## src/rtl/ppc_pkg.sv

```systemverilog
// Shared types and helpers for the PowerPC fetch front-end.
// IBM bit numbering in the spec maps to [63:0] here: bit 0 is the MSB.
package ppc_pkg;

  localparam int XLEN     = 64;
  localparam int INSTR_W  = 32;
  localparam int DWADDR_W = 61;

  typedef struct packed {
    logic [XLEN-1:0]    pc;
    logic [INSTR_W-1:0] instr;
  } fetch_entry_t;

  // Big-endian word select: the lower address lives in the upper half of the doubleword.
  function automatic logic [INSTR_W-1:0] select_word(input logic [XLEN-1:0] pc,
                                                      input logic [XLEN-1:0] dword);
    logic [INSTR_W-1:0] w;
    if (pc[2]) begin
      w = dword[31:0];
    end else begin
      w = dword[63:32];
    end
    return w;
  endfunction

endpackage

```

## src/rtl/fetch_queue.sv

```systemverilog
// Small synchronous FIFO of fetched {pc, instr} entries with flush.
// The head reads as zero while the queue is empty.
module fetch_queue
  import ppc_pkg::*;
#(
  parameter int DEPTH = 4,
  localparam int PTR_W = $clog2(DEPTH),
  localparam int CNT_W = PTR_W + 1
) (
  input  logic               clk,
  input  logic               reset,
  input  logic               push,
  input  logic               pop,
  input  logic               flush,
  input  fetch_entry_t       push_data,
  output fetch_entry_t       head,
  output logic [CNT_W-1:0]   count
);

  fetch_entry_t      mem_q [DEPTH];
  logic [PTR_W-1:0]  wr_ptr_q, wr_ptr_d;
  logic [PTR_W-1:0]  rd_ptr_q, rd_ptr_d;
  logic [CNT_W-1:0]  count_q, count_d;

  always_comb begin
    wr_ptr_d = wr_ptr_q;
    rd_ptr_d = rd_ptr_q;
    count_d  = count_q;
    if (flush) begin
      wr_ptr_d = '0;
      rd_ptr_d = '0;
      count_d  = '0;
    end else begin
      if (push) begin
        wr_ptr_d = wr_ptr_q + 1'b1;
      end else begin
        wr_ptr_d = wr_ptr_q;
      end
      if (pop) begin
        rd_ptr_d = rd_ptr_q + 1'b1;
      end else begin
        rd_ptr_d = rd_ptr_q;
      end
      // Simultaneous push and pop leave the occupancy unchanged at any count.
      if (push && !pop) begin
        count_d = count_q + 1'b1;
      end else if (pop && !push) begin
        count_d = count_q - 1'b1;
      end else begin
        count_d = count_q;
      end
    end
  end

  always_ff @(posedge clk or posedge reset) begin
    if (reset) begin
      wr_ptr_q <= '0;
      rd_ptr_q <= '0;
      count_q  <= '0;
    end else begin
      wr_ptr_q <= wr_ptr_d;
      rd_ptr_q <= rd_ptr_d;
      count_q  <= count_d;
    end
  end

  always_ff @(posedge clk) begin
    if (push && !flush) begin
      mem_q[wr_ptr_q] <= push_data;
    end
  end

  always_comb begin
    if (count_q != '0) begin
      head = mem_q[rd_ptr_q];
    end else begin
      head = '0;
    end
    count = count_q;
  end

endmodule

```

## src/rtl/ppc_fetch.sv

```systemverilog
// Instruction fetch stage: holds the fetch PC, issues one word fetch per cycle,
// tracks the single in-flight request and queues {pc, instr} for decode.
module ppc_fetch
  import ppc_pkg::*;
#(
  parameter int DEPTH = 4
) (
  input  logic                clk,
  input  logic                reset,
  input  logic                halt,
  input  logic                redirect,
  input  logic [XLEN-1:0]     redirect_pc,
  output logic                mem_rd_en,
  output logic [DWADDR_W-1:0] mem_rd_addr,
  input  logic [XLEN-1:0]     mem_rd_data,
  output logic                d_valid,
  input  logic                d_ready,
  output logic [INSTR_W-1:0]  d_instr,
  output logic [XLEN-1:0]     d_pc
);

  localparam int CNT_W = $clog2(DEPTH) + 1;
  localparam logic [CNT_W:0] FULL_OCC = (CNT_W + 1)'(DEPTH);

  logic [XLEN-1:0]  fetch_pc_q, fetch_pc_d;
  logic [XLEN-1:0]  pend_pc_q, pend_pc_d;
  logic             pend_valid_q, pend_valid_d;
  logic [CNT_W-1:0] q_count;
  logic [CNT_W:0]   occupancy;
  logic             issue, push, pop, valid_out;
  fetch_entry_t     push_entry, head;

  always_comb begin
    // The in-flight slot is counted so a returning response always has room.
    occupancy = {1'b0, q_count} + {{CNT_W{1'b0}}, pend_valid_q};
    issue     = !reset && !halt && !redirect && (occupancy < FULL_OCC);
    valid_out = (q_count != '0) && !redirect;
    push      = pend_valid_q && !redirect;
    pop       = valid_out && d_ready;
    push_entry.pc    = pend_pc_q;
    push_entry.instr = select_word(pend_pc_q, mem_rd_data);

    fetch_pc_d   = fetch_pc_q;
    pend_pc_d    = pend_pc_q;
    pend_valid_d = issue;
    if (redirect) begin
      fetch_pc_d = redirect_pc & ~64'd3;
    end else if (issue) begin
      fetch_pc_d = fetch_pc_q + 64'd4;
    end else begin
      fetch_pc_d = fetch_pc_q;
    end
    if (issue) begin
      pend_pc_d = fetch_pc_q;
    end else begin
      pend_pc_d = pend_pc_q;
    end
  end

  always_ff @(posedge clk or posedge reset) begin
    if (reset) begin
      fetch_pc_q   <= '0;
      pend_pc_q    <= '0;
      pend_valid_q <= 1'b0;
    end else begin
      fetch_pc_q   <= fetch_pc_d;
      pend_pc_q    <= pend_pc_d;
      pend_valid_q <= pend_valid_d;
    end
  end

  fetch_queue #(.DEPTH(DEPTH)) u_queue (
    .clk       (clk),
    .reset     (reset),
    .push      (push),
    .pop       (pop),
    .flush     (redirect),
    .push_data (push_entry),
    .head      (head),
    .count     (q_count)
  );

  always_comb begin
    mem_rd_en   = issue;
    mem_rd_addr = fetch_pc_q[63:3];
    d_valid     = valid_out;
    d_instr     = head.instr;
    d_pc        = head.pc;
  end

endmodule

```

## config.mk

```make
export PLATFORM = asap7
export DESIGN_NAME = ppc_fetch
export DESIGN_NICKNAME = d
export VERILOG_FILES = /design/src/rtl/ppc_pkg.sv /design/src/rtl/fetch_queue.sv /design/src/rtl/ppc_fetch.sv
export SDC_FILE = /design/constraint.sdc
export NUM_CORES = 1
export LEC_CHECK = 0
export BUFFER_PORTS_ARGS = -buffer_cell BUFx2_ASAP7_75t_R
export CORE_MARGIN = 1
export CORE_UTILIZATION = 35
export CORNER = TC
export CTS_BUF_LIST = BUFx8_ASAP7_75t_R
export DETAILED_ROUTE_END_ITERATION = 8
export PLACE_DENSITY = 0.64
export SETUP_SLACK_MARGIN = 2.0
export SYNTH_ARGS = -nofsm -noshare
export SYNTH_HDL_FRONTEND = slang
export SYNTH_SLANG_ARGS = --single-unit
```

## constraint.sdc

```tcl
# times in ps, capacitances in fF
create_clock -name clk -period 1155 [get_ports clk]
set_input_delay 231 -clock clk [delete_from_list [all_inputs] [get_ports clk]]
set_output_delay 231 -clock clk [all_outputs]
set_load 10 [all_outputs]
```

==> impl_metrics.tcl, run 1 <==
set metrics [dict create \
    p_per_area_nw_per_um2 6147 \
    num_vias 25090 \
    routedWlPerCell_microns 2.507 \
    period_share_pct 68.43 \
    worstPathArrival_ps 559 \
    via_per_inst 7.383 \
    maxCapViolCount 0 \
    drtIter0Drc 581 \
    multi_input_comb_area_sq_um 173.6 \
    min_from "u_queue.mem_q[0][78]$_DFFE_PP_" \
    io_buffers 287 \
    rsz0062_at_grt "false" \
    synth_cell_types 32 \
    start_util_pct 35.26 \
    postCtsHoldBufs 0 \
    setup_viol 0 \
    r2r-start "pend_valid_q$_DFF_PP0_" \
    crit_start "redirect" \
    grt_pass1_vias 21910 \
    finClkSkew_ps 8.638 \
    slew_headroom_pct 11.00 \
    layout_common_cells "NAND2x1, OA21x2, DFFHQNx1" \
    ctsRootBufferMaster "BUFx8" \
    crit_required_ps 924 \
    ant_nets 0 \
    io_pins 292 \
    cts-resized-gates 0 \
    grt_remaining_overflow 0 \
    grtUsagem2_pct 21.61 \
    routed_wl_microns 8520 \
    htree_levels 3 \
    core-area_sq_um 1036 \
    cts_num_sinks 508 \
    critPathKind "in2out" \
    grt_start_max_net_pins 132 \
    fill_cells 5103 \
    hold_class "reg2reg" \
    avgSynthCellArea_sq_um 0.1305 \
    register_area_sq_um 159.7 \
    die_w_microns 34.30 \
    grt_use_m4_pct 2.834 \
    syn_area_sq_um 365.2 \
    drive_gt1_share_pct 41.08 \
    top_usage_layer "M2" \
    slew_viol_final 0 \
    drc 0 \
    peakVddDrop_v 0.003609 \
    final_common_cell "NAND2x1" \
    clk_pin_slew_ps 14 \
    die_h_microns 34.30 \
    critPathMaxFanout 104 \
    tightest_slew_ps 284.8 \
    syn_inst 2799 \
    place_inst 3274 \
    status "finished, final reports clean" \
    p_leak_uw 0.3477 \
    dieArea_sq_um 1177 \
    tritoncts.num_buffers 67 \
    ctsLongestPathBuffers 3 \
    rows 119 \
    crit_path_start_kind "input port" \
    place_congestion 0.5311 \
    finalHoldViolCount 0 \
    nNetsFinal 3181 \
    fmax_mhz 1265 \
    end_kind "output port" \
    ys_warn_count 1 \
    place.detailed.hpwl_microns 5275 \
    grt_use_total_pct 8.514 \
    drt-pass1-iter-count 4 \
    grtUsagem3_pct 15.64 \
    tritoncts "done" \
    cts.repair_timing.setup_buffer_count 0 \
    fin_crit_ps 790.4 \
    final_cells 3399 \
    synth_seq_cells 508 \
    finalSetupTns_ps 0 \
    ys_seq_area_share_pct 43.72 \
    area_delta_synth_final_pct 10.14 \
    grt_pass1_wl_microns 12780 \
    n_antenna_cell 0 \
    clk_latency_ps 92 \
]
-- registers in the layout, indices dropped and copies added (netlist names) --
signal and count:
u_queue.mem_q 376, fetch_pc_q 62, pend_pc_q 62, u_queue.count 3, u_queue.rd_ptr_q 2, u_queue.wr_ptr_q 2
pend_valid_q 1
-- cell type report --
type	count	share of cell area (%)
Sequential cell	508	39.69
Inverter	277	3.034
Tap cell	298	2.160
Tie cell	134	1.457
Clock inverter	36	0.5581
Clock buffer	87	3.784
Timing Repair Buffer	316	6.150
Multi-Input combinational cell	1743	43.16
-- worst max-delay path, stage by stage --
cell    delay, ps
BUFx2          33
OR5x1          52
BUFx10         36
INVx3          85
BUFx2          63
-- Yosys cell counts --
cell type	number	area, sq um
AND2x2	208	18.20
AND3x1	23	2.012
AND4x1	8	0.8165
AND5x1	1	0.1166
AO21x1	92	8.048
AO221x1	15	2.187
AO222x2	11	1.925
AO22x1	13	1.706
AO32x1	20	2.333
AOI211x1	4	0.6998
AOI21x1	161	18.78
BUFx2	264	19.25
BUFx3	4	0.3499
BUFx4f	1	0.1166
DFFASRHQNx1	132	50.04
DFFHQNx1	376	109.6
FAx1	1	0.2041
INVx1	277	12.12
NAND2x1	437	38.23
NOR2x1	29	2.537
NOR3x1	4	0.6415
OA211x2	198	23.09
OA21x2	381	38.88
OAI21x1	4	0.4666
OR2x2	48	4.199
OR3x1	47	4.112
OR4x1	22	2.245
OR5x1	8	0.9331
TIEHIx1	1	0.04374
TIELOx1	1	0.04374
XNOR2x2	6	0.9623
XOR2x2	2	0.3208
-- power breakdown --
group	total [uW]	switching [uW]	internal [uW]	leakage, uW
logic	1160	715	440	0.218
clock network	463	201	262	0.0226
registers	855	127	728	0.108
-- worst paths after layout --
check | end | slack (ps) | cells after the start
setup / recovery | mem_rd_en | 365 | 5
hold reg to reg | u_queue.mem_q[0][78]$_DFFE_PP_ | 53 | 1
setup reg to reg | fetch_pc_q[62]$_DFFE_PP0P_ | 583 | 10
max in group asynchronous | pend_pc_q[46]$_DFFE_PP0P_ | 811 | 3
hold / removal | u_queue.mem_q[0][78]$_DFFE_PP_ | 53 | 1
min in group asynchronous | pend_pc_q[2]$_DFFE_PP0P_ | 176 | 2
-- through the flow --
stage | area, sq um | hold WS, ps | power, uW | setup slack [ps] | utilization [%]
final | 402.3 | 53.23 | 2473 | 364.6 | 38.84
after global routing | 402.3 | 54.46 | 2560 | 340.7 | 38.84
after CTS | 401.4 | 53.85 | 2490 | 370.3 | 38.75
after detailed placement | 384.0 | 53.72 | 2034 | 369.3 | 37.07
after global placement | 384.0 | 53.06 | 2030 | 368.3 | 37.07
after floorplan | 371.0 | 52.07 | 1819 | 488.3 | -
-- metal layers --
layer / part of all wire, % / wire, microns
M7: 0 / 0
M6: 0 / 0
M5: 2.6 / 220
M4: 10 / 865
M3: 45 / 3799
M2: 43 / 3634
-- logic make-up (layout without fill, tap and decap cells) --
| family | after synthesis | in the layout | share of synthesized area [%] |
|---|---|---|---|
| AND/OR/NAND/NOR | 835 | 835 | 20.27 |
| AO/OA/AOI/OAI | 899 | 899 | 26.87 |
| buffers and inverters | 546 | 716 | 8.714 |
| XOR/XNOR | 8 | 8 | 0.3513 |
| adder cells (fa/ha/maj) | 1 | 1 | 0.05589 |
| other | 2 | 134 | 0.02395 |
| flip-flops | 508 | 508 | 43.72 |
Note: power is estimated with default switching activity, not from simulation.
==> run 2: changes to the inputs <==
clock period = 815 ps   (was 1155 ps; I/O delays follow)
==> run 2 against run 1 <==
Net effect:
- power up 40%
- sequential power is 42% higher
- non-clock buffer count up 2
==> impl_metrics.tcl, run 2 (synthesized netlist as in run 1, its figures left out) <==
set metrics [dict create \
    cts-resized-gates 0 \
    core-area_sq_um 1036 \
    crit_path_start_kind "flop" \
    cts_num_sinks 508 \
    finalSetupTns_ps 0 \
    p_leak_uw 0.3463 \
    die_h_microns 34.30 \
    slew_viol_final 0 \
    fmax_mhz 1584 \
    htree_levels 3 \
    crit_start "u_queue.rd_ptr_q[0]$_DFFE_PP0P_" \
    routed_wl_microns 8557 \
    maxCapViolCount 0 \
    io_pins 292 \
    peakVddDrop_v 0.004098 \
    place_congestion 0.5347 \
    clk_latency_ps 91 \
    start_util_pct 35.26 \
    rsz0062_at_grt "false" \
    grt_use_total_pct 8.505 \
    rrSetupSlack_ps 344 \
    holdPathEnd "u_queue.mem_q[2][42]$_DFFE_PP_" \
    nNetsFinal 3182 \
    critPathMaxFanout 97 \
    n_antenna_cell 0 \
    final_common_cell "NAND2x1" \
    final_cells 3396 \
    layout_common_cells "NAND2x1, OA21x2, DFFHQNx1" \
    p_per_area_nw_per_um2 8647 \
    tritoncts "done" \
    drtIter0Drc 577 \
    drt-pass1-iter-count 4 \
    setup_viol 0 \
    dieArea_sq_um 1177 \
    fill_cells 5225 \
    drive_gt1_share_pct 40.87 \
    tightest_slew_ps 307.9 \
    cts.repair_timing.setup_buffer_count 0 \
    slew_headroom_pct 3.772 \
    postCtsHoldBufs 0 \
    hold_class "reg2reg" \
    num_vias 25330 \
    place.detailed.hpwl_microns 5342 \
    grt_start_max_net_pins 135 \
    largest_reg_flops 376 \
    fin_crit_ps 631.4 \
    clk_pin_slew_ps 15 \
    crit_required_ps 652 \
    ant_nets 0 \
    grt_pass1_wl_microns 12730 \
    worstPathArrival_ps 468 \
    drc 0 \
    via_per_inst 7.459 \
    min_from "u_queue.mem_q[2][42]$_DFFE_PP_" \
    period_share_pct 77.47 \
    rows 119 \
    status "finished, final reports clean" \
    dp_slack_ps 284.9 \
    fin_ws_ps 183.6 \
    routedWlPerCell_microns 2.520 \
    r2r-end "fetch_pc_q[23]$_DFFE_PP0P_" \
    tritoncts.num_buffers 66 \
    critPathKind "reg2out" \
    finClkSkew_ps 7.638 \
    ctsRootBufferMaster "BUFx8" \
    regMostFlops "u_queue.mem_q" \
    area_delta_synth_final_pct 9.784 \
    die_w_microns 34.30 \
    ctsLongestPathBuffers 3 \
    grt_remaining_overflow 0 \
    finalHoldViolCount 0 \
    reg2reg_depth 8 \
    hold_path_depth 1 \
    r2r-start "pend_valid_q$_DFF_PP0_" \
    reg.largest.list "u_queue.mem_q (376), fetch_pc_q (62), pend_pc_q (62)" \
    grt_pass1_vias 22000 \
    end_kind "output port" \
    place_inst 3276 \
    io_buffers 287 \
]
-- run 2: changes by cell type in the layout (fill, tap and decap cells not counted), sizes merged --
cell / previous run / this run
CKINVDC: 1 / 0
BUF: 403 / 397
INV: 312 / 316
-- run 2: final cells by class --
class                   count  area [sq um]  area share [%]
multi-input cells        1743         173.6           43.31
flip-flops and latches    508         159.7           39.82
repair buffers            318         25.09           6.258
clock buffers              79         13.82           3.447
inverters                 277         12.20           3.043
well taps                 298         8.690           2.167
tie cells                 134         5.861           1.462
clock inverters            39         1.983          0.4945
-- run 2: per-stage QoR --
step | power, uW | area [sq um] | utilization [%] | hold slack [ps]
floorplan | 2578 | 371.0 | - | 52.07
global placement | 2877 | 384.3 | 37.10 | 53.18
detailed placement | 2881 | 384.3 | 37.10 | 53.72
CTS | 3485 | 400.1 | 38.63 | 53.83
global route | 3584 | 401.0 | 38.71 | 54.34
finish | 3467 | 401.0 | 38.71 | 53.25
-- run 2: layer usage --
layer | global-route usage (%) | wire [microns] | vias up
M3 | 15.70 | 3813 | 1318
M2 | 21.76 | 3702 | 14180
M1 | - | - | 9637
M5 | 1.662 | 177 | 0
M4 | 2.708 | 864 | 193
M7 | 0 | 0 | -
M6 | 0 | 0 | 0
-- run 2: how the worst max path moves through the flow --
stage / endpoint / slack, ps / depth (start not counted)
2_1_floorplan: mem_rd_en / 284 / 5
6_report: d_pc[31] / 184 / 6
3_3_place_gp: d_pc[53] / 285 / 5
4_1_cts: d_pc[53] / 179 / 5
5_1_grt: d_pc[53] / 164 / 5
3_5_place_dp: d_pc[53] / 285 / 5
-- run 2: power breakdown --
group	switching, uW	internal [uW]
clock network	278	337
logic	1010	625
registers	181	1030
-- run 2: worst max-delay path, stage by stage (launching register included) --
cell         delay [ps]
DFFASRHQNx1          74
BUFx10               39
BUFx24               49
NAND2x1              41
OA211x2              34
OA21x2               22
BUFx2                38
==> run 3: changes to the inputs <==
ABC_AREA = 1   (was not set)
clock period = 620 ps   (was 815 ps; I/O delays follow)
==> run 3 against run 2 <==
Net effect:
- critical path type unchanged
- critical endpoint is now d_instr[18]
- clock skew fell by 1.6 ps
- sequential power rose by 22%
- flip-flop and latch count unchanged
- sequential share of layout area down 0.88 points
==> impl_metrics.tcl, run 3 <==
set metrics [dict create \
    status "finished, final reports clean" \
    cp.depth 5 \
    ctsLongestPathBuffers 3 \
    tritoncts "done" \
    dpl_cell_area_sq_um 393.3 \
    cts-resized-gates 0 \
    io_buffers 287 \
    ys_warn_count 1 \
    worst_path_largest_cell_delay_ps 74 \
    avgSynthCellArea_sq_um 0.1297 \
    crit_required_ps 496 \
    io_pins 292 \
    start_util_pct 35.31 \
    tritoncts.num_buffers 66 \
    path_cells "BUFx10 -> AO21x1 -> AO21x1 -> AOI21x1 -> BUFx2" \
    grt_use_total_pct 8.602 \
    maxCapViolCount 0 \
    clk_pin_slew_ps 16 \
    slew_viol_final 0 \
    grt_pass1_wl_microns 13040 \
    critPathSlowestCell "DFFASRHQNx1" \
    drc 0 \
    grt_remaining_overflow 0 \
    r2r-start "pend_valid_q$_DFF_PP0_" \
    die_w_microns 34.65 \
    synthMostInstantiatedCell "AO21x1" \
    yosys-top-cells-count "AO21x1, NOR2x1, DFFHQNx1" \
    finClkSkew_ps 6.029 \
    synthFlopType "DFFHQNx1" \
    drt-pass1-iter-count 4 \
    postCtsHoldBufs 0 \
    final_cells 3487 \
    ant_nets 0 \
    via_per_inst 7.244 \
    synth_top_area_share_pct 29.38 \
    n_antenna_cell 0 \
    nNetsFinal 3271 \
    fmax_mhz 1739 \
    reg2reg_depth 5 \
    grt_pass1_vias 22760 \
    crit_path_start_kind "flop" \
    cts.repair_timing.setup_buffer_count 0 \
    grt_start_max_net_pins 191 \
    ys_seq_area_share_pct 42.79 \
    rrSetupSlack_ps 235 \
    regMostFlops "u_queue.mem_q" \
    place_inst 3369 \
    critPathMaxFanout 190 \
    path_buf_inv 2 \
    area_delta_synth_final_pct 9.881 \
    dp_slack_ps 151.0 \
    synth_cell_types 36 \
    synth_seq_cells 508 \
    place_congestion 0.5482 \
    syn_inst 2878 \
    routedWlPerCell_microns 2.502 \
    place.detailed.hpwl_microns 5725 \
    finalSetupTns_ps 0 \
    finalHoldViolCount 0 \
    reg.largest.list "u_queue.mem_q (376), fetch_pc_q (62), pend_pc_q (62)" \
    rsz0062_at_grt "false" \
    worstPathArrival_ps 451 \
    dieArea_sq_um 1201 \
    yosys-top-cells-area "DFFHQNx1, AO21x1, DFFASRHQNx1" \
    drtIter0Drc 526 \
    largest_reg_flops 376 \
    setup_viol 0 \
    peakVddDrop_v 0.01050 \
    tightest_slew_ps 318.2 \
    core-area_sq_um 1057 \
    die_h_microns 34.65 \
    end_kind "output port" \
    hold_class "in2async" \
    routed_wl_microns 8723 \
    num_vias 25260 \
    fin_hold_ws_ps 46.99 \
    ctsRootBufferMaster "BUFx8" \
    final_common_cell "AO21x1" \
    p_per_area_nw_per_um2 10990 \
    htree_levels 3 \
    rows 120 \
    fin_crit_ps 574.9 \
    r2r-end "u_queue.mem_q[0][29]$_DFFE_PP_" \
    fin_ws_ps 45.09 \
    layout_common_cells "AO21x1, NOR2x1, DFFHQNx1" \
    clk_latency_ps 91 \
    critPathKind "reg2out" \
    yosysTopAreaCell "DFFHQNx1" \
    period_share_pct 92.73 \
    postLayoutCellArea_sq_um 410.0 \
    drive_gt1_share_pct 21.94 \
    p_leak_uw 0.3338 \
    async_reset_ff_share_pct 25.98 \
    slew_headroom_pct 0.5737 \
    cp_top_family "compound AO/OA/AOI/OAI gates" \
    syn_area_sq_um 373.2 \
    crit_top_cell "AO21x1" \
    cts_num_sinks 508 \
]
[run 3: cell types whose count changed after synthesis, sizes merged, moves of 38 or more]
| cell | delta |
|---|---|
| OR3 | -42 |
| INV | -71 |
| NAND2 | -339 |
| NOR2 | +403 |
| OA211 | -198 |
| OA21 | -345 |
| OR2 | -47 |
| AO21 | +647 |
| AOI21 | +69 |
| NAND3 | +38 |
[run 3: area by class of cell]
cell class,instances,area (sq um)
tap,301,8.777
multi-input combinational,1902,184.6
tie,134,5.861
inverter,206,9.258
clock inverter,35,1.925
clock buffer,82,14.35
sequential,508,159.7
timing repair buffer,319,25.59
fill,5266,646.7
[run 3: worst max-delay path by stage]
stage	from	to	slack (ps)
final	u_queue.rd_ptr_q[0]$_DFFE_PP0P_	d_instr[18]	45
after global routing	u_queue.rd_ptr_q[0]$_DFFE_PP0P_	d_instr[21]	46
after CTS	u_queue.rd_ptr_q[0]$_DFFE_PP0P_	d_pc[32]	71
after detailed placement	reset	fetch_pc_q[63]$_DFFE_PP0P_	151
after global placement	reset	fetch_pc_q[63]$_DFFE_PP0P_	149
after floorplan	reset	mem_rd_en	72
[run 3: stage by stage]
stage	total power [uW]	utilization, %
3_5_place_dp	3725	37.22
3_3_place_gp	3718	37.22
5_1_grt	4661	38.80
4_1_cts	4534	38.76
6_report	4504	38.80
2_1_floorplan	3318	-
[run 3: cells by family (layout without fill, tap and decap cells)]
family	Yosys count	in the layout	share of synthesized area, %
AND/OR/NAND/NOR	788	788	19.85
XOR/XNOR	33	33	1.434
buffers and inverters	466	642	7.716
other	2	134	0.02344
adder cells (fa/ha/maj)	1	1	0.05470
flip-flops	508	508	42.79
AO/OA/AOI/OAI	1080	1080	28.13
[run 3: routing by layer]
| metal | global-route usage [%] | wire length, microns | vias up | share of wire (%) |
|---|---|---|---|---|
| M7 | 0 | 0 | - | 0 |
| M5 | 1.543 | 187 | 0 | 2.1 |
| M1 | - | - | 9793 | - |
| M4 | 2.382 | 813 | 194 | 9.3 |
| M2 | 22.14 | 3763 | 14050 | 43 |
| M3 | 16.15 | 3959 | 1225 | 45 |
| M6 | 0 | 0 | 0 | 0 |
[run 3: power breakdown]
part           internal [uW]  switching (uW)
Combinational            739            1460
Sequential              1320             157
Clock                    459             365
Total                   2520            1980
